==> src/rtl/stage_wb_if.sv <==
// Writeback-stage bus: memory-stage handshake, load-data return and register-file write port.
interface stage_wb_if #(
    parameter int XLEN = 32
);
    logic            mem_valid;
    logic            mem_ready;
    logic [4:0]      mem_rd;
    logic            mem_regwrite;
    logic [1:0]      mem_memtoreg;
    logic [2:0]      mem_funct3;
    logic [XLEN-1:0] mem_alu_result;
    logic [XLEN-1:0] mem_pc_plus4;
    logic [XLEN-1:0] mem_imm;
    logic            dmem_rvalid;
    logic [XLEN-1:0] dmem_rdata;
    logic [4:0]      wb_rd;
    logic [XLEN-1:0] wb_wd;
    logic            wb_regwrite;
    logic            wb_done;
    logic            wb_err;

    modport master (
        output mem_valid, mem_rd, mem_regwrite, mem_memtoreg, mem_funct3,
               mem_alu_result, mem_pc_plus4, mem_imm, dmem_rvalid, dmem_rdata,
        input  mem_ready, wb_rd, wb_wd, wb_regwrite, wb_done, wb_err
    );

    modport slave (
        input  mem_valid, mem_rd, mem_regwrite, mem_memtoreg, mem_funct3,
               mem_alu_result, mem_pc_plus4, mem_imm, dmem_rvalid, dmem_rdata,
        output mem_ready, wb_rd, wb_wd, wb_regwrite, wb_done, wb_err
    );
endinterface

==> src/rtl/stage_wb.sv <==
// RV32I writeback stage: result select, load extraction, one-cycle register-file commit.
// Optional load-wait timeout enabled by defining WB_LOAD_TIMEOUT_EN.
//
// state     | meaning
// ----------+----------------------------------------------
// IDLE      | ready for the next retired result
// WAIT_LOAD | result captured, waiting for dmem_rvalid
// COMMIT    | single-cycle register write / done pulse
module stage_wb #(
    parameter int XLEN           = 32,
    parameter int TIMEOUT_CYCLES = 16
) (
    input logic       clk,
    input logic       rst,
    stage_wb_if.slave bus
);
    localparam logic [1:0] S_IDLE      = 2'd0;
    localparam logic [1:0] S_WAIT_LOAD = 2'd1;
    localparam logic [1:0] S_COMMIT    = 2'd2;

    logic [1:0]      r_state;
    logic [4:0]      r_rd;
    logic            r_regwrite;
    logic [2:0]      r_funct3;
    logic [1:0]      r_off;
    logic [4:0]      r_wb_rd;
    logic [XLEN-1:0] r_wb_wd;
    logic [XLEN-1:0] w_sel;
    logic [XLEN-1:0] w_load;
    logic [7:0]      w_byte;
    logic [15:0]     w_half;

    always_comb begin
        w_sel = bus.mem_alu_result;
        case (bus.mem_memtoreg)
            2'b10:   w_sel = bus.mem_pc_plus4;
            2'b11:   w_sel = bus.mem_imm;
            default: w_sel = bus.mem_alu_result;
        endcase
    end

    // Extraction works on the captured offset/funct3; the data word arrives later.
    always_comb begin
        w_byte = 8'h00;
        case (r_off)
            2'd0:    w_byte = bus.dmem_rdata[7:0];
            2'd1:    w_byte = bus.dmem_rdata[15:8];
            2'd2:    w_byte = bus.dmem_rdata[23:16];
            default: w_byte = bus.dmem_rdata[31:24];
        endcase
        w_half = r_off[1] ? bus.dmem_rdata[31:16] : bus.dmem_rdata[15:0];
        w_load = '0;
        case (r_funct3)
            3'b000:  w_load = {{(XLEN-8){w_byte[7]}}, w_byte};
            3'b001:  w_load = {{(XLEN-16){w_half[15]}}, w_half};
            3'b010:  w_load = bus.dmem_rdata;
            3'b100:  w_load = {{(XLEN-8){1'b0}}, w_byte};
            3'b101:  w_load = {{(XLEN-16){1'b0}}, w_half};
            default: w_load = '0;
        endcase
    end

`ifdef WB_LOAD_TIMEOUT_EN
    localparam int CNT_W = $clog2(TIMEOUT_CYCLES + 1);
    logic [CNT_W-1:0] r_cnt;
    logic             r_err;
`endif

    always_ff @(posedge clk or negedge rst) begin
        if (!rst) begin
            r_state    <= S_IDLE;
            r_rd       <= '0;
            r_regwrite <= 1'b0;
            r_funct3   <= '0;
            r_off      <= '0;
            r_wb_rd    <= '0;
            r_wb_wd    <= '0;
`ifdef WB_LOAD_TIMEOUT_EN
            r_cnt      <= '0;
            r_err      <= 1'b0;
`endif
        end else begin
`ifdef WB_LOAD_TIMEOUT_EN
            r_err <= 1'b0;
`endif
            case (r_state)
                S_IDLE: begin
                    if (bus.mem_valid) begin
                        r_rd       <= bus.mem_rd;
                        r_regwrite <= bus.mem_regwrite;
                        r_funct3   <= bus.mem_funct3;
                        r_off      <= bus.mem_alu_result[1:0];
                        if (bus.mem_memtoreg == 2'b01) begin
                            r_state <= S_WAIT_LOAD;
`ifdef WB_LOAD_TIMEOUT_EN
                            r_cnt   <= '0;
`endif
                        end else begin
                            r_wb_wd <= w_sel;
                            r_wb_rd <= bus.mem_rd;
                            r_state <= S_COMMIT;
                        end
                    end
                end
                S_WAIT_LOAD: begin
                    if (bus.dmem_rvalid) begin
                        r_wb_wd <= w_load;
                        r_wb_rd <= r_rd;
                        r_state <= S_COMMIT;
                    end
`ifdef WB_LOAD_TIMEOUT_EN
                    else if (r_cnt == CNT_W'(TIMEOUT_CYCLES - 1)) begin
                        r_err   <= 1'b1;
                        r_state <= S_IDLE;
                    end else begin
                        r_cnt <= r_cnt + 1'b1;
                    end
`endif
                end
                S_COMMIT: r_state <= S_IDLE;
                default:  r_state <= S_IDLE;
            endcase
        end
    end

    assign bus.mem_ready   = (r_state == S_IDLE);
    assign bus.wb_done     = (r_state == S_COMMIT);
    assign bus.wb_regwrite = (r_state == S_COMMIT) && r_regwrite && (r_rd != 5'd0);
    assign bus.wb_rd       = r_wb_rd;
    assign bus.wb_wd       = r_wb_wd;
`ifdef WB_LOAD_TIMEOUT_EN
    assign bus.wb_err      = r_err;
`else
    assign bus.wb_err      = 1'b0;
`endif
endmodule

==> src/flat_wrapper.sv <==
// flat-port wrapper written by rule: the top's interface ports become plain ports
module stage_wb_flat 
#(
    parameter int XLEN           = 32,
    parameter int TIMEOUT_CYCLES = 16
)
  (clk, rst, bus_mem_valid, bus_mem_rd, bus_mem_regwrite, bus_mem_memtoreg, bus_mem_funct3, bus_mem_alu_result, bus_mem_pc_plus4, bus_mem_imm, bus_dmem_rvalid, bus_dmem_rdata, bus_mem_ready, bus_wb_rd, bus_wb_wd, bus_wb_regwrite, bus_wb_done, bus_wb_err);
  stage_wb_if #(.XLEN(XLEN)) bus_i ();
  input logic clk;
  input logic rst;
  input wire logic [$bits(bus_i.mem_valid)-1:0] bus_mem_valid;
  input wire logic [$bits(bus_i.mem_rd)-1:0] bus_mem_rd;
  input wire logic [$bits(bus_i.mem_regwrite)-1:0] bus_mem_regwrite;
  input wire logic [$bits(bus_i.mem_memtoreg)-1:0] bus_mem_memtoreg;
  input wire logic [$bits(bus_i.mem_funct3)-1:0] bus_mem_funct3;
  input wire logic [$bits(bus_i.mem_alu_result)-1:0] bus_mem_alu_result;
  input wire logic [$bits(bus_i.mem_pc_plus4)-1:0] bus_mem_pc_plus4;
  input wire logic [$bits(bus_i.mem_imm)-1:0] bus_mem_imm;
  input wire logic [$bits(bus_i.dmem_rvalid)-1:0] bus_dmem_rvalid;
  input wire logic [$bits(bus_i.dmem_rdata)-1:0] bus_dmem_rdata;
  output wire logic [$bits(bus_i.mem_ready)-1:0] bus_mem_ready;
  output wire logic [$bits(bus_i.wb_rd)-1:0] bus_wb_rd;
  output wire logic [$bits(bus_i.wb_wd)-1:0] bus_wb_wd;
  output wire logic [$bits(bus_i.wb_regwrite)-1:0] bus_wb_regwrite;
  output wire logic [$bits(bus_i.wb_done)-1:0] bus_wb_done;
  output wire logic [$bits(bus_i.wb_err)-1:0] bus_wb_err;
  assign bus_i.mem_valid = bus_mem_valid;
  assign bus_i.mem_rd = bus_mem_rd;
  assign bus_i.mem_regwrite = bus_mem_regwrite;
  assign bus_i.mem_memtoreg = bus_mem_memtoreg;
  assign bus_i.mem_funct3 = bus_mem_funct3;
  assign bus_i.mem_alu_result = bus_mem_alu_result;
  assign bus_i.mem_pc_plus4 = bus_mem_pc_plus4;
  assign bus_i.mem_imm = bus_mem_imm;
  assign bus_i.dmem_rvalid = bus_dmem_rvalid;
  assign bus_i.dmem_rdata = bus_dmem_rdata;
  assign bus_mem_ready = bus_i.mem_ready;
  assign bus_wb_rd = bus_i.wb_rd;
  assign bus_wb_wd = bus_i.wb_wd;
  assign bus_wb_regwrite = bus_i.wb_regwrite;
  assign bus_wb_done = bus_i.wb_done;
  assign bus_wb_err = bus_i.wb_err;
  stage_wb #(.XLEN(XLEN), .TIMEOUT_CYCLES(TIMEOUT_CYCLES)) u_core (.clk(clk), .rst(rst), .bus(bus_i));
endmodule
==> config.mk <==
export PLATFORM = ihp-sg13g2
export DESIGN_NAME = stage_wb_flat
export DESIGN_NICKNAME = d
export VERILOG_FILES = /design/src/rtl/stage_wb_if.sv /design/src/rtl/stage_wb.sv /design/src/flat_wrapper.sv
export SDC_FILE = /design/constraint.sdc
export NUM_CORES = 1
export LEC_CHECK = 0
export BUFFER_PORTS_ARGS = -buffer_cell sg13g2_buf_4
export CAP_MARGIN = 20
export CORE_MARGIN = 20
export CORE_UTILIZATION = 49
export DETAILED_ROUTE_END_ITERATION = 12
export GPL_ROUTABILITY_DRIVEN = 0
export GPL_TIMING_DRIVEN = 0
export PLACE_DENSITY = 0.82
export SYNTH_ARGS = -nofsm -noshare
export SYNTH_HDL_FRONTEND = slang
export SYNTH_SLANG_ARGS = --single-unit
==> constraint.sdc <==
create_clock -name clk -period 1.5 [get_ports clk]
set_input_delay 0.075 -clock clk [delete_from_list [all_inputs] [get_ports clk]]
set_output_delay 0.075 -clock clk [all_outputs]
set_load 0.02 [all_outputs]
==> load_flow_metrics.sql, run 1 <==
INSERT INTO impl_metrics (metric_group, metric, value, unit) VALUES
('run_status', 'outcome', 'finished, final reports clean', ''),
('power_and_ir_drop', 'cellPowerDensity', '509', 'mW/mm^2'),
('cts', 'clock_pin_slew_on_the_worst_setup_and_hold_paths', '0.05', 'ns'),
('setup_path', 'timing.critical_path.fanout_max', '8', ''),
('route', 'drt-total-wl', '21100', 'um'),
('cells_and_area', 'final_layout_size_suffix_gt1_share', '39.6', '%'),
('grt', 'global_route_usage_sum', '11.9', '%'),
('synthesis', 'synth_fp_nets', '519', ''),
('placement', 'dpl.hpwl', '17900', 'um'),
('floorplanning', 'design.core.area', '0.0125', 'mm^2'),
('sta', 'layout_min_cycle_time', '1.42', 'ns'),
('setup_path', 'timing.critical_path.required', '1.59', 'ns'),
('placement', 'placement.io_buffers', '181', ''),
('sta', 'final_critical_path_setup_slack', '0.0760', 'ns'),
('route', 'drt.antenna.violating_nets', '0', ''),
('synthesis', 'synth_area_leaders', 'dfrbpq_1 38%, mux2_1 18%, a221oi_1 7.0%', ''),
('synthesis', 'synth.top_cell.area_share', '38.3', '%'),
('synthesis', 'muxShareOfSynthArea', '18.4', '%'),
('route', 'via_to_cell_ratio', '6.30', ''),
('worst_hold_path', 'worst_hold_startpoint', 'bus_mem_funct3[1]', ''),
('sta', 'timing.slew.headroom', '88.6', '%'),
('cts', 'numClockSinks', '50', ''),
('route', 'first_pass_iteration_count_of_the_detailed_router', '5', ''),
('setup_path', 'cp_data_arrival_time', '1.52', 'ns'),
('sta', 'worstMarginPinSlew', '0.285', 'ns'),
('sta', 'report.final.setup_viol', '0', ''),
('synthesis', 'synthesis.area_per_instance', '17.0', 'um^2'),
('floorplanning', 'floorplan_die_height', '154', 'um'),
('setup_path', 'r2r-start', 'u_core.r_state[0]$_DFFE_PN0P_', ''),
('synthesis', 'dominant_combinational_cell_family_by_area_after_synthesis', 'multiplexers', ''),
('setup_path', 'worstSetupStartpointType', 'flop', ''),
('cells_and_area', 'area_growth', '48.3', '%'),
('sta', 'period_share', '94.9', '%'),
('cts', 'inserted_clock_buffers', '9', ''),
('floorplanning', 'num_io_pins', '184', ''),
('cts', 'clock_latency', '0.23', 'ns'),
('cells_and_area', 'net_count_reported_at_finish', '748', ''),
('floorplanning', 'core.rowCount', '29', ''),
('floorplanning', 'tapCellCount', '0', ''),
('setup_path', 'worstReg2RegEnd', 'u_core.bus.wb_wd[8]$_DFFE_PN0P_', ''),
('sta', 'fin_worst_skew', '0.00773', 'ns'),
('worst_hold_path', 'hold_depth', '2', ''),
('cts', 'clock_tree_from_tritoncts', 'built', ''),
('grt', 'grt_first_pass_wirelength', '30900', 'um'),
('synthesis', 'ys.warnings.count', '1', ''),
('cts', 'post_cts_hold_buffer_count', '0', ''),
('placement', 'pre_cts_ws', '-0.151', 'ns'),
('floorplanning', 'initial_core_util', '51.3', '%'),
('floorplanning', 'fp.dieW', '154', 'um'),
('sta', 'whs', '0.0275', 'ns'),
('power_and_ir_drop', 'p_leak', '273', 'nW'),
('sta', 'timing.final.hold_violations', '0', ''),
('setup_path', 'reg2reg_depth', '9', ''),
('setup_path', 'end_kind', 'flop', ''),
('route', 'routed-via-count', '3837', ''),
('cells_and_area', 'diodes', '0', ''),
('cts', 'cts_buffer_depth', '2', ''),
('synthesis', 'yosys.area_share.xor_xnor', '0', '%'),
('grt', 'maximum_number_of_pins_on_one_net_before_global_route_repair', '11', ''),
('setup_path', 'crit_type', 'reg -> reg', ''),
('sta', 'fmax', '702', 'MHz'),
('route', 'detail_route.drc_violations', '0', ''),
('route', 'wl_per_cell', '34.6', 'um'),
('synthesis', 'mappedNetlistArea', '0.00640', 'mm^2'),
('floorplanning', 'die_area', '0.0238', 'mm^2'),
('sta', 'max_slew_violations', '0', ''),
('synthesis', 'synth_compound_area_share', '17.3', '%'),
('synthesis', 'post_synth_inst_count', '376', ''),
('route', 'detailedRoute.firstIterationViolations', '282', ''),
('job', 'maxCapViolations', '0', ''),
('cts', 'cts_root_buffer', 'buf_4', '');
-- layout make-up --
class,instances,area [um^2]
Sequential cell,50,2450
Buffer,38,528
Tie cell,1,7.26
Timing Repair Buffer,218,2930
Fill cell,559,2980
Clock buffer,9,131
Clock inverter,6,32.7
Inverter,6,32.7
Multi-Input combinational cell,281,3390
-- report_power, final --
group          total, mW  switching (mW)  internal, mW
registers           2.44           0.160          2.28
clock network      0.552           0.318         0.234
logic               1.84           0.839          1.00
-- cell usage in the layout, fill, tap and decap left out --
cell      instances
a21o_1            3
a21oi_1          12
a21oi_2           2
a221oi_1         31
a22oi_1          15
and2_1            4
buf_1            34
buf_16            1
buf_2            20
buf_4           203
buf_8             7
dfrbpq_1         50
inv_1            12
mux2_1           65
nand2_1          22
nand2_2           2
nand2b_1          9
nand2b_2          1
nand3_1           3
nor2_1           30
nor2_2            2
nor2b_1           3
nor2b_2           3
nor3_1            8
nor4_1            1
o21ai_1          35
or2_1             3
or3_1            27
tielo             1
-- sequential cells by signal (all words and copies together), names as in the netlist --
name and flops:
u_core.bus.wb_wd 32, u_core.r_state 2, u_core.r_regwrite 1, u_core.bus.wb_rd 5, u_core.r_off 2, u_core.r_funct3 3
u_core.r_rd 5
-- routing by layer --
metal	vias to the layer above	global-route usage (%)	wire, um
Metal5	-	0	21
Metal3	149	18.1	8940
Metal1	1892	-	-
Metal2	1794	30.6	11200
Metal4	2	0.309	867
-- kinds of logic after synthesis --
logic type	after synthesis
buffers and inverters	44
flip-flops	50
multiplexers	65
other	1
AND/OR/NAND/NOR	118
AO/OA/AOI/OAI	98
-- synth_stat cells (all sizes together) (8+ instances only) --
library cell  number
or3               27
mux2              65
a22oi             15
dfrbpq            50
o21ai             35
buf               38
a21oi             14
a221oi            31
nor2              32
nand2b            10
nand2             24
nor3               8
-- how the worst max path moves through the flow --
| stage | startpoint | endpoint | slack (ns) | depth (start not counted) |
|---|---|---|---|---|
| floorplan | u_core.r_off[1]$_DFFE_PN0P_ | u_core.bus.wb_wd[16]$_DFFE_PN0P_ | 0.46 | 7 |
| global route | u_core.r_off[1]$_DFFE_PN0P_ | u_core.bus.wb_wd[20]$_DFFE_PN0P_ | 0.001 | 9 |
| detailed placement | u_core.r_funct3[1]$_DFFE_PN0P_ | u_core.bus.wb_wd[19]$_DFFE_PN0P_ | -0.15 | 10 |
| CTS | u_core.r_funct3[1]$_DFFE_PN0P_ | u_core.bus.wb_wd[20]$_DFFE_PN0P_ | 0.03 | 10 |
| global placement | u_core.r_off[1]$_DFFE_PN0P_ | u_core.bus.wb_wd[20]$_DFFE_PN0P_ | 0.30 | 7 |
| finish | u_core.r_state[0]$_DFFE_PN0P_ | u_core.bus.wb_wd[8]$_DFFE_PN0P_ | 0.08 | 9 |
-- timing repair --
action	CTS	global route
resized for setup	5	8
cloned	0	0
pin swaps	1	1
setup buffers	1	0
setup endpoints to repair	21	21
-- critical path: stages (launching register included) --
cell and delay [ns]:
dfrbpq_1 0.19, buf_8 0.09, nor2b_1 0.09, a22oi_1 0.11, nor2_2 0.11, buf_8 0.10
buf_2 0.16, buf_4 0.15, buf_1 0.18, a221oi_1 0.12
-- through the flow --
step           std cells  util, %  instance area (um^2)  TNS [ns]  power (mW)
2_1_floorplan        376        -                  6400         0        3.37
3_3_place_gp         557     72.4                  9030         0        4.20
3_5_place_dp         591     74.4                  9280     -1.34        4.28
4_1_cts              607     75.8                  9460         0        4.83
5_1_grt              609     76.1                  9490         0        5.03
6_report             609     76.1                  9490         0        4.84
No activity file was read; power rests on OpenSTA's default activity.
==> inputs of run 2 (changes only) <==
--- a/config.mk
+++ b/config.mk
@@ -12,6 +12,7 @@
 export DETAILED_ROUTE_END_ITERATION = 12
 export GPL_ROUTABILITY_DRIVEN = 0
 export GPL_TIMING_DRIVEN = 0
+export MAX_ROUTING_LAYER = Metal4
 export PLACE_DENSITY = 0.82
 export SYNTH_ARGS = -nofsm -noshare
 export SYNTH_HDL_FRONTEND = slang
==> constraint.sdc (replaced) <==
create_clock -name clk -period 1.5 [get_ports clk]
set_input_delay 0.3 -clock clk [delete_from_list [all_inputs] [get_ports clk]]
set_output_delay 0.3 -clock clk [all_outputs]
set_load 0.02 [all_outputs]
==> run 2 against run 1 <==
  * Largest cell class unchanged
  * Highest routed layer is now Metal4
  * Core utilization about the same
  * First-iteration DRC count shrank 15%
  * Wire length hardly changed
  * Fmax is 1.5% higher
  * Die area is the same
  * Cell count unchanged
  * Critical path type unchanged
  * Worst setup slack improved by 0.022 ns
  * Final area is essentially flat
==> load_flow_metrics.sql, run 2 (same netlist as run 1, synthesis figures left out) <==
INSERT INTO impl_metrics (metric_group, metric, value, unit) VALUES
('run_status', 'outcome', 'finished, final reports clean', ''),
('sta', 'final_critical_path_setup_slack', '0.0976', 'ns'),
('placement', 'dp.cells', '591', ''),
('cts', 'clock_pin_slew_on_the_worst_setup_and_hold_paths', '0.05', 'ns'),
('cells_and_area', 'diodes', '0', ''),
('cells_and_area', 'net_count_reported_at_finish', '748', ''),
('placement', 'pre_cts_ws', '-0.196', 'ns'),
('cts', 'numClockSinks', '50', ''),
('floorplanning', 'fp.dieW', '154', 'um'),
('route', 'first_pass_iteration_count_of_the_detailed_router', '4', ''),
('route', 'routed-via-count', '3813', ''),
('cts', 'inserted_clock_buffers', '9', ''),
('cts', 'cts-htree-levels', '3', ''),
('route', 'drt.antenna.violating_nets', '0', ''),
('sta', 'fanout_violations', '0', ''),
('cells_and_area', 'largest_register_ffs', '32', ''),
('power_and_ir_drop', 'netSwitchingPower', '1.32', 'mW'),
('floorplanning', 'floorplan_die_height', '154', 'um'),
('route', 'wl_per_cell', '34.5', 'um'),
('sta', 'rsz0062_at_grt', 'no', ''),
('power_and_ir_drop', 'p_int', '3.52', 'mW'),
('route', 'drt-total-wl', '21000', 'um'),
('power_and_ir_drop', 'pwr-share-comb', '38.1', '%'),
('cts', 'post_cts_hold_buffer_count', '0', ''),
('setup_path', 'cp_data_arrival_time', '1.49', 'ns'),
('cts', 'clock_latency', '0.23', 'ns'),
('power_and_ir_drop', 'clock_power_share', '11.4', '%'),
('sta', 'setup-tns-final', '0', 'ns'),
('sta', 'timing.final.hold_violations', '0', ''),
('power_and_ir_drop', 'irDropWorstVdd', '5.98', 'mV'),
('sta', 'max_slew_violations', '0', ''),
('cts', 'clock_tree_from_tritoncts', 'built', ''),
('setup_path', 'end_kind', 'flop', ''),
('sta', 'timing.slew.headroom', '89.8', '%'),
('power_and_ir_drop', 'p_leak', '273', 'nW'),
('cells_and_area', 'layout.filler_cells', '559', ''),
('placement', 'dpl.hpwl', '17900', 'um'),
('grt', 'global_route_usage_sum', '16.5', '%'),
('floorplanning', 'tapCellCount', '0', ''),
('floorplanning', 'initial_core_util', '51.3', '%'),
('route', 'detail_route.drc_violations', '0', ''),
('cells_and_area', 'area_growth', '48.3', '%'),
('setup_path', 'crit_type', 'reg -> reg', ''),
('floorplanning', 'core.rowCount', '29', ''),
('cells_and_area', 'final_layout_size_suffix_gt1_share', '39.9', '%'),
('power_and_ir_drop', 'switching_share_of_total_power', '27.2', '%'),
('job', 'maxCapViolations', '0', ''),
('setup_path', 'timing.critical_path.required', '1.59', 'ns'),
('grt', 'grt_overflow', '0', ''),
('floorplanning', 'die_area', '0.0238', 'mm^2'),
('sta', 'fmax', '713', 'MHz'),
('placement', 'placement.io_buffers', '181', ''),
('cells_and_area', 'final-instance-count-excl-fill', '609', ''),
('sta', 'worstMarginPinSlew', '0.255', 'ns'),
('setup_path', 'timing.critical_path.fanout_max', '8', ''),
('power_and_ir_drop', 'power.sequential.fraction', '50.5', '%'),
('cells_and_area', 'most-common-layout-cells', '203 x buf_4, 65 x mux2_1, 50 x dfrbpq_1', ''),
('grt', 'via_count_of_the_first_global_routing_pass', '4087', ''),
('route', 'via_to_cell_ratio', '6.26', ''),
('grt', 'maximum_number_of_pins_on_one_net_before_global_route_repair', '11', ''),
('grt', 'grt_first_pass_wirelength', '30900', 'um'),
('power_and_ir_drop', 'cellPowerDensity', '509', 'mW/mm^2'),
('sta', 'fin_worst_skew', '0.00573', 'ns'),
('floorplanning', 'design.core.area', '0.0125', 'mm^2'),
('sta', 'period_share', '93.5', '%'),
('worst_hold_path', 'min_path_type', 'in -> reg', ''),
('cts', 'cts_buffer_depth', '2', ''),
('sta', 'layout_min_cycle_time', '1.40', 'ns'),
('cells_and_area', 'leading_cell_type_in_the_layout_fill_and_taps_excluded', 'buf_4', ''),
('cts', 'cts_root_buffer', 'buf_4', ''),
('setup_path', 'worstSetupStartpointType', 'flop', ''),
('grt', 'antenna_violations_before_repair', '0', ''),
('sta', 'report.final.setup_viol', '0', ''),
('route', 'detailedRoute.firstIterationViolations', '239', ''),
('floorplanning', 'num_io_pins', '184', '');
[run 2: cell count changes in the layout (fill, tap and decap cells not counted)]
cell / before / now
buf_2: 20 / 22
buf_1: 34 / 32
[run 2: critical path, cell delays in order (launching register included)]
cell and delay (ns):
dfrbpq_1 0.19, buf_8 0.09, nor2b_1 0.09, a22oi_1 0.11, nor2_2 0.10, buf_8 0.10
buf_2 0.15, buf_4 0.14, buf_1 0.17, a221oi_1 0.12
[run 2: metal layers]
layer,wire (um),global-route usage (%),vias up
Metal2,11100,30.4,1777
Metal4,953,0.309,0
Metal5,0,-,-
Metal1,-,-,1886
Metal3,8970,18.2,150
[run 2: worst paths after layout]
kind	start	endpoint	slack (ns)	cells after the start
worst min-delay path	bus_mem_funct3[1]	u_core.r_funct3[1]$_DFFE_PN0P_	0.26	2
worst max register to register	u_core.r_state[0]$_DFFE_PN0P_	u_core.bus.wb_wd[11]$_DFFE_PN0P_	0.1	9
max in group asynchronous	rst	u_core.r_rd[0]$_DFFE_PN0P_	0.58	4
worst max-delay path	u_core.r_state[0]$_DFFE_PN0P_	u_core.bus.wb_wd[11]$_DFFE_PN0P_	0.1	9
min in group asynchronous	rst	u_core.r_funct3[1]$_DFFE_PN0P_	0.48	2
worst min register to register	u_core.bus.wb_wd[7]$_DFFE_PN0P_	u_core.bus.wb_wd[7]$_DFFE_PN0P_	0.31	2
[run 2: through the flow]
step	hold WS (ns)	utilization, %	total power, mW	cell area [um^2]
floorplan	0.299	-	3.37	6400
global placement	0.285	72.4	4.20	9030
CTS	0.244	75.8	4.83	9460
global route	0.229	76.2	5.03	9500
finish	0.255	76.2	4.84	9500
detailed placement	0.287	74.4	4.28	9280
[run 2: repair_timing]
item	4_1_cts	5_1_grt
endpoints found under the setup margin	21	25
hold endpoints to repair	0	0
pin swaps	1	1
setup buffers	1	0
resized for setup	5	10
[run 2: power by group through the flow]
stage | registers [mW] | clock network (mW) | logic, mW
2_1_floorplan | 2.60 | 0 | 0.760
3_3_place_gp | 2.45 | 0 | 1.75
3_5_place_dp | 2.46 | 0 | 1.82
4_1_cts | 2.44 | 0.555 | 1.83
5_1_grt | 2.47 | 0.594 | 1.97
6_report | 2.44 | 0.553 | 1.84
[run 2: final cells by class]
cell class | instances | area, um^2 | area share [%]
plain buffers | 38 | 528 | 5.56
clock buffers | 9 | 131 | 1.38
clock inverters | 6 | 32.7 | 0.344
inverters | 6 | 32.7 | 0.344
multi-input cells | 281 | 3390 | 35.7
flip-flops and latches | 50 | 2450 | 25.8
tie cells | 1 | 7.26 | 0.0764
repair buffers | 218 | 2930 | 30.9
==> inputs of run 3 (changes only) <==
--- a/config.mk
+++ b/config.mk
@@ -5,10 +5,11 @@
 export SDC_FILE = /design/constraint.sdc
 export NUM_CORES = 1
 export LEC_CHECK = 0
+export ABC_AREA = 1
 export BUFFER_PORTS_ARGS = -buffer_cell sg13g2_buf_4
 export CAP_MARGIN = 20
 export CORE_MARGIN = 20
-export CORE_UTILIZATION = 49
+export CORE_UTILIZATION = 51
 export DETAILED_ROUTE_END_ITERATION = 12
 export GPL_ROUTABILITY_DRIVEN = 0
 export GPL_TIMING_DRIVEN = 0
==> run 3 against run 2 <==
  * Die area grew 6.9%
  * Worst hold slack worse by 0.016 ns
  * Final area is 9.7% higher
  * First-iteration DRC count up 56%
  * Count of clock-buffer cells in the layout is the same
  * Synthesized cell count is 59% higher
  * Fmax fell by 1.9%
  * Non-clock buffer count rose by 7
  * Sequential cell count is the same
  * Critical endpoint is now u_core.bus.wb_wd[13]$_DFFE_PN0P_
  * Largest power group is now combinational logic
==> load_flow_metrics.sql, run 3 <==
INSERT INTO impl_metrics (metric_group, metric, value, unit) VALUES
('run_status', 'outcome', 'finished, final reports clean', ''),
('synthesis', 'muxShareOfSynthArea', '0.249', '%'),
('grt', 'global_route_usage_sum', '17.0', '%'),
('grt', 'grt_overflow', '0', ''),
('sta', 'fanout_violations', '0', ''),
('setup_path', 'worstSetupEndpoint', 'u_core.bus.wb_wd[13]$_DFFE_PN0P_', ''),
('cells_and_area', 'area_growth', '43.1', '%'),
('sta', 'report.final.setup_viol', '0', ''),
('cts', 'cts-htree-levels', '3', ''),
('placement', 'dp.cells', '821', ''),
('cells_and_area', 'seq_area', '0.00245', 'mm^2'),
('job', 'maxCapViolations', '0', ''),
('floorplanning', 'fp.dieW', '160', 'um'),
('route', 'drt-total-wl', '23400', 'um'),
('cts', 'cts_root_buffer', 'buf_4', ''),
('sta', 'period_share', '95.3', '%'),
('floorplanning', 'core.rowCount', '30', ''),
('power_and_ir_drop', 'irDropWorstVdd', '23.1', 'mV'),
('worst_hold_path', 'worst_hold_startpoint', 'bus_mem_funct3[1]', ''),
('sta', 'worstMarginPinSlew', '0.243', 'ns'),
('setup_path', 'cp_data_arrival_time', '1.55', 'ns'),
('cts', 'numClockSinks', '50', ''),
('placement', 'placement.io_buffers', '181', ''),
('placement', 'dpl.hpwl', '20300', 'um'),
('cells_and_area', 'largest_register_ffs', '32', ''),
('synthesis', 'synthesis.area_per_instance', '12.2', 'um^2'),
('synthesis', 'synthTopCellsByCount', '207 x nand2_1, 72 x a21oi_1, 58 x nor2_1, 50 x dfrbpq_1, 36 x nand3_1', ''),
('route', 'via_to_cell_ratio', '5.75', ''),
('floorplanning', 'initial_core_util', '54.0', '%'),
('setup_path', 'crit_type', 'reg -> reg', ''),
('synthesis', 'synth_compound_area_share', '11.4', '%'),
('synthesis', 'synth.top_cell.area_share', '33.6', '%'),
('sta', 'fmax', '700', 'MHz'),
('worst_hold_path', 'min_path_type', 'in -> reg', ''),
('setup_path', 'timing.critical_path.required', '1.62', 'ns'),
('synthesis', 'post_synth_and_or_nand_nor_area_fraction', '44.0', '%'),
('route', 'wl_per_cell', '27.8', 'um'),
('cells_and_area', 'leading_cell_type_in_the_layout_fill_and_taps_excluded', 'nand2_1', ''),
('grt', 'grt_first_pass_wirelength', '34900', 'um'),
('floorplanning', 'design.core.area', '0.0135', 'mm^2'),
('cells_and_area', 'multi_input_comb_area', '0.00405', 'mm^2'),
('cells_and_area', 'final_layout_size_suffix_gt1_share', '33.9', '%'),
('sta', 'timing.slew.headroom', '90.3', '%'),
('sta', 'rsz0062_at_grt', 'no', ''),
('route', 'metal3RoutedLength', '10800', 'um'),
('route', 'metal4_wirelength', '1200', 'um'),
('route', 'drt.antenna.violating_nets', '0', ''),
('setup_path', 'end_kind', 'flop', ''),
('sta', 'timing.final.hold_violations', '0', ''),
('synthesis', 'mappedNetlistArea', '0.00728', 'mm^2'),
('setup_path', 'worstReg2RegEnd', 'u_core.bus.wb_wd[13]$_DFFE_PN0P_', ''),
('cts', 'post_cts_hold_buffer_count', '0', ''),
('sta', 'max_slew_violations', '0', ''),
('setup_path', 'r2r-start', 'u_core.r_off[1]$_DFFE_PN0P_', ''),
('route', 'wl_metal2', '11300', 'um'),
('setup_path', 'worst_setup_path_startpoint', 'u_core.r_off[1]$_DFFE_PN0P_', ''),
('setup_path', 'timing.critical_path.fanout_max', '8', ''),
('synthesis', 'synth-seq-area-share', '33.6', '%'),
('power_and_ir_drop', 'p_leak', '278', 'nW'),
('setup_path', 'reg2reg_setup_slack', '0.07', 'ns'),
('cells_and_area', 'final_util', '77.2', '%'),
('synthesis', 'ys.flop_type', 'dfrbpq_1', ''),
('setup_path', 'reg2reg_depth', '12', ''),
('floorplanning', 'die_area', '0.0254', 'mm^2'),
('floorplanning', 'floorplan_die_height', '160', 'um'),
('synthesis', 'yosys.area_share.xor_xnor', '0', '%'),
('synthesis', 'synth.largest_area_cell', 'dfrbpq_1', ''),
('synthesis', 'flops_latches_synth', '50', ''),
('sta', 'layout_min_cycle_time', '1.43', 'ns'),
('cts', 'clock_latency', '0.24', 'ns'),
('route', 'detailedRoute.firstIterationViolations', '372', ''),
('grt', 'via_count_of_the_first_global_routing_pass', '4782', ''),
('floorplanning', 'tapCellCount', '0', ''),
('synthesis', 'synth_fp_nets', '742', ''),
('synthesis', 'synthMostInstantiatedCell', 'nand2_1', ''),
('cts', 'inserted_clock_buffers', '9', ''),
('route', 'first_pass_iteration_count_of_the_detailed_router', '5', ''),
('power_and_ir_drop', 'cellPowerDensity', '664', 'mW/mm^2'),
('cts', 'clock_tree_from_tritoncts', 'built', ''),
('setup_path', 'worstSetupStartpointType', 'flop', ''),
('route', 'maxUsedRoutingLayer', 'Metal4', ''),
('synthesis', 'post_synth_inst_count', '599', ''),
('cells_and_area', 'most-common-layout-cells', '207 x nand2_1, 198 x buf_4, 72 x a21oi_1', ''),
('floorplanning', 'num_io_pins', '184', ''),
('route', 'detail_route.drc_violations', '0', ''),
('cells_and_area', 'diodes', '0', ''),
('sta', 'fin_worst_skew', '0.00406', 'ns'),
('synthesis', 'synth_area_leaders', 'dfrbpq_1 34%, nand2_1 21%, a21oi_1 9.0%', ''),
('cts', 'clock_pin_slew_on_the_worst_setup_and_hold_paths', '0.05', 'ns'),
('synthesis', 'dominant_combinational_cell_family_by_area_after_synthesis', 'simple AND/OR/NAND/NOR gates', ''),
('cells_and_area', 'final-instance-count-excl-fill', '840', ''),
('grt', 'antenna_violations_before_repair', '0', ''),
('synthesis', 'synth.lib_cells_used.distinct', '26', ''),
('cells_and_area', 'layout.filler_cells', '627', ''),
('route', 'routed-via-count', '4828', ''),
('synthesis', 'ys.warnings.count', '1', ''),
('cts', 'cts_buffer_depth', '2', ''),
('cells_and_area', 'net_count_reported_at_finish', '979', ''),
('grt', 'maximum_number_of_pins_on_one_net_before_global_route_repair', '9', '');
## run 3: cell types whose count changed in the layout (fill, tap and decap cells not counted), sizes merged, moves of 22 or more
cell / previous run / this run
or3: 27 / 0
nor2b: 6 / 39
a21oi: 14 / 72
nand2: 24 / 234
inv: 12 / 34
a221oi: 31 / 0
nand3: 3 / 36
mux2: 65 / 1
nor2: 32 / 64
## run 3: worst max-delay path, stage by stage (launching register included)
cell      delay (ns)
dfrbpq_1        0.23
buf_8           0.10
buf_2           0.13
nand2_1         0.08
nor2b_1         0.09
nand2_1         0.05
nand3_1         0.14
buf_8           0.13
buf_8           0.08
buf_1           0.13
nand2_1         0.07
nand2_1         0.06
nand2_1         0.03
## run 3: cells by family (layout without fill, tap and decap cells)
logic type | Yosys count | count (layout)
mux | 1 | 1
simple gates | 391 | 391
other cells | 1 | 1
compound gates | 91 | 91
flops | 50 | 50
buf+inv | 65 | 306
## run 3: how the worst min path moves through the flow
stage | endpoint | slack, ns | cells after the start
floorplan | u_core.r_rd[4]$_DFFE_PN0P_ | 0.28 | 2
global placement | u_core.bus.wb_rd[2]$_DFFE_PN0P_ | 0.28 | 2
detailed placement | u_core.bus.wb_rd[2]$_DFFE_PN0P_ | 0.28 | 2
CTS | u_core.r_funct3[1]$_DFFE_PN0P_ | 0.22 | 3
global route | u_core.r_funct3[1]$_DFFE_PN0P_ | 0.21 | 3
finish | u_core.r_funct3[1]$_DFFE_PN0P_ | 0.24 | 3
## run 3: area by class of cell
| cell class | count | area share, % |
|---|---|---|
| Tie cell | 1 | 0.0696 |
| Sequential cell | 50 | 23.5 |
| Clock buffer | 9 | 1.25 |
| Buffer | 37 | 5.61 |
| Inverter | 28 | 1.88 |
| Clock inverter | 6 | 0.313 |
| Multi-Input combinational cell | 483 | 38.8 |
| Timing Repair Buffer | 226 | 28.5 |
## run 3: metrics by stage
step | setup slack, ns | instance area [um^2] | setup TNS, ns | hold WS (ns) | total power [mW]
floorplan | 0.421 | 7280 | 0 | 0.279 | 4.88
global placement | 0.257 | 9910 | 0 | 0.279 | 6.13
detailed placement | -0.403 | 10200 | -6.84 | 0.285 | 6.33
CTS | 0.0567 | 10400 | 0 | 0.223 | 6.91
global route | 0.00510 | 10400 | 0 | 0.214 | 7.31
finish | 0.0711 | 10400 | 0 | 0.239 | 6.92
## run 3: power breakdown
| part | internal, mW | total [mW] | switching, mW |
|---|---|---|---|
| combinational | 1.60 | 3.44 | 1.84 |
| clock | 0.234 | 0.559 | 0.325 |
| sequential | 2.66 | 2.92 | 0.253 |
| total | 4.50 | 6.92 | 2.42 |
## run 3: metal layers
metal	GRT usage, %	up-vias
Metal5	-	-
Metal2	29.6	2209
Metal1	-	2428
Metal3	19.9	191
Metal4	0.567	0
## run 3: timing repair
| action | 4_1_cts | 5_1_grt |
|---|---|---|
| setup buffers | 1 | 3 |
| pin swaps | 1 | 2 |
| gates resized for setup | 5 | 4 |
| endpoints found under the setup margin | 22 | 12 |
| endpoints found under the hold margin | 0 | 0 |
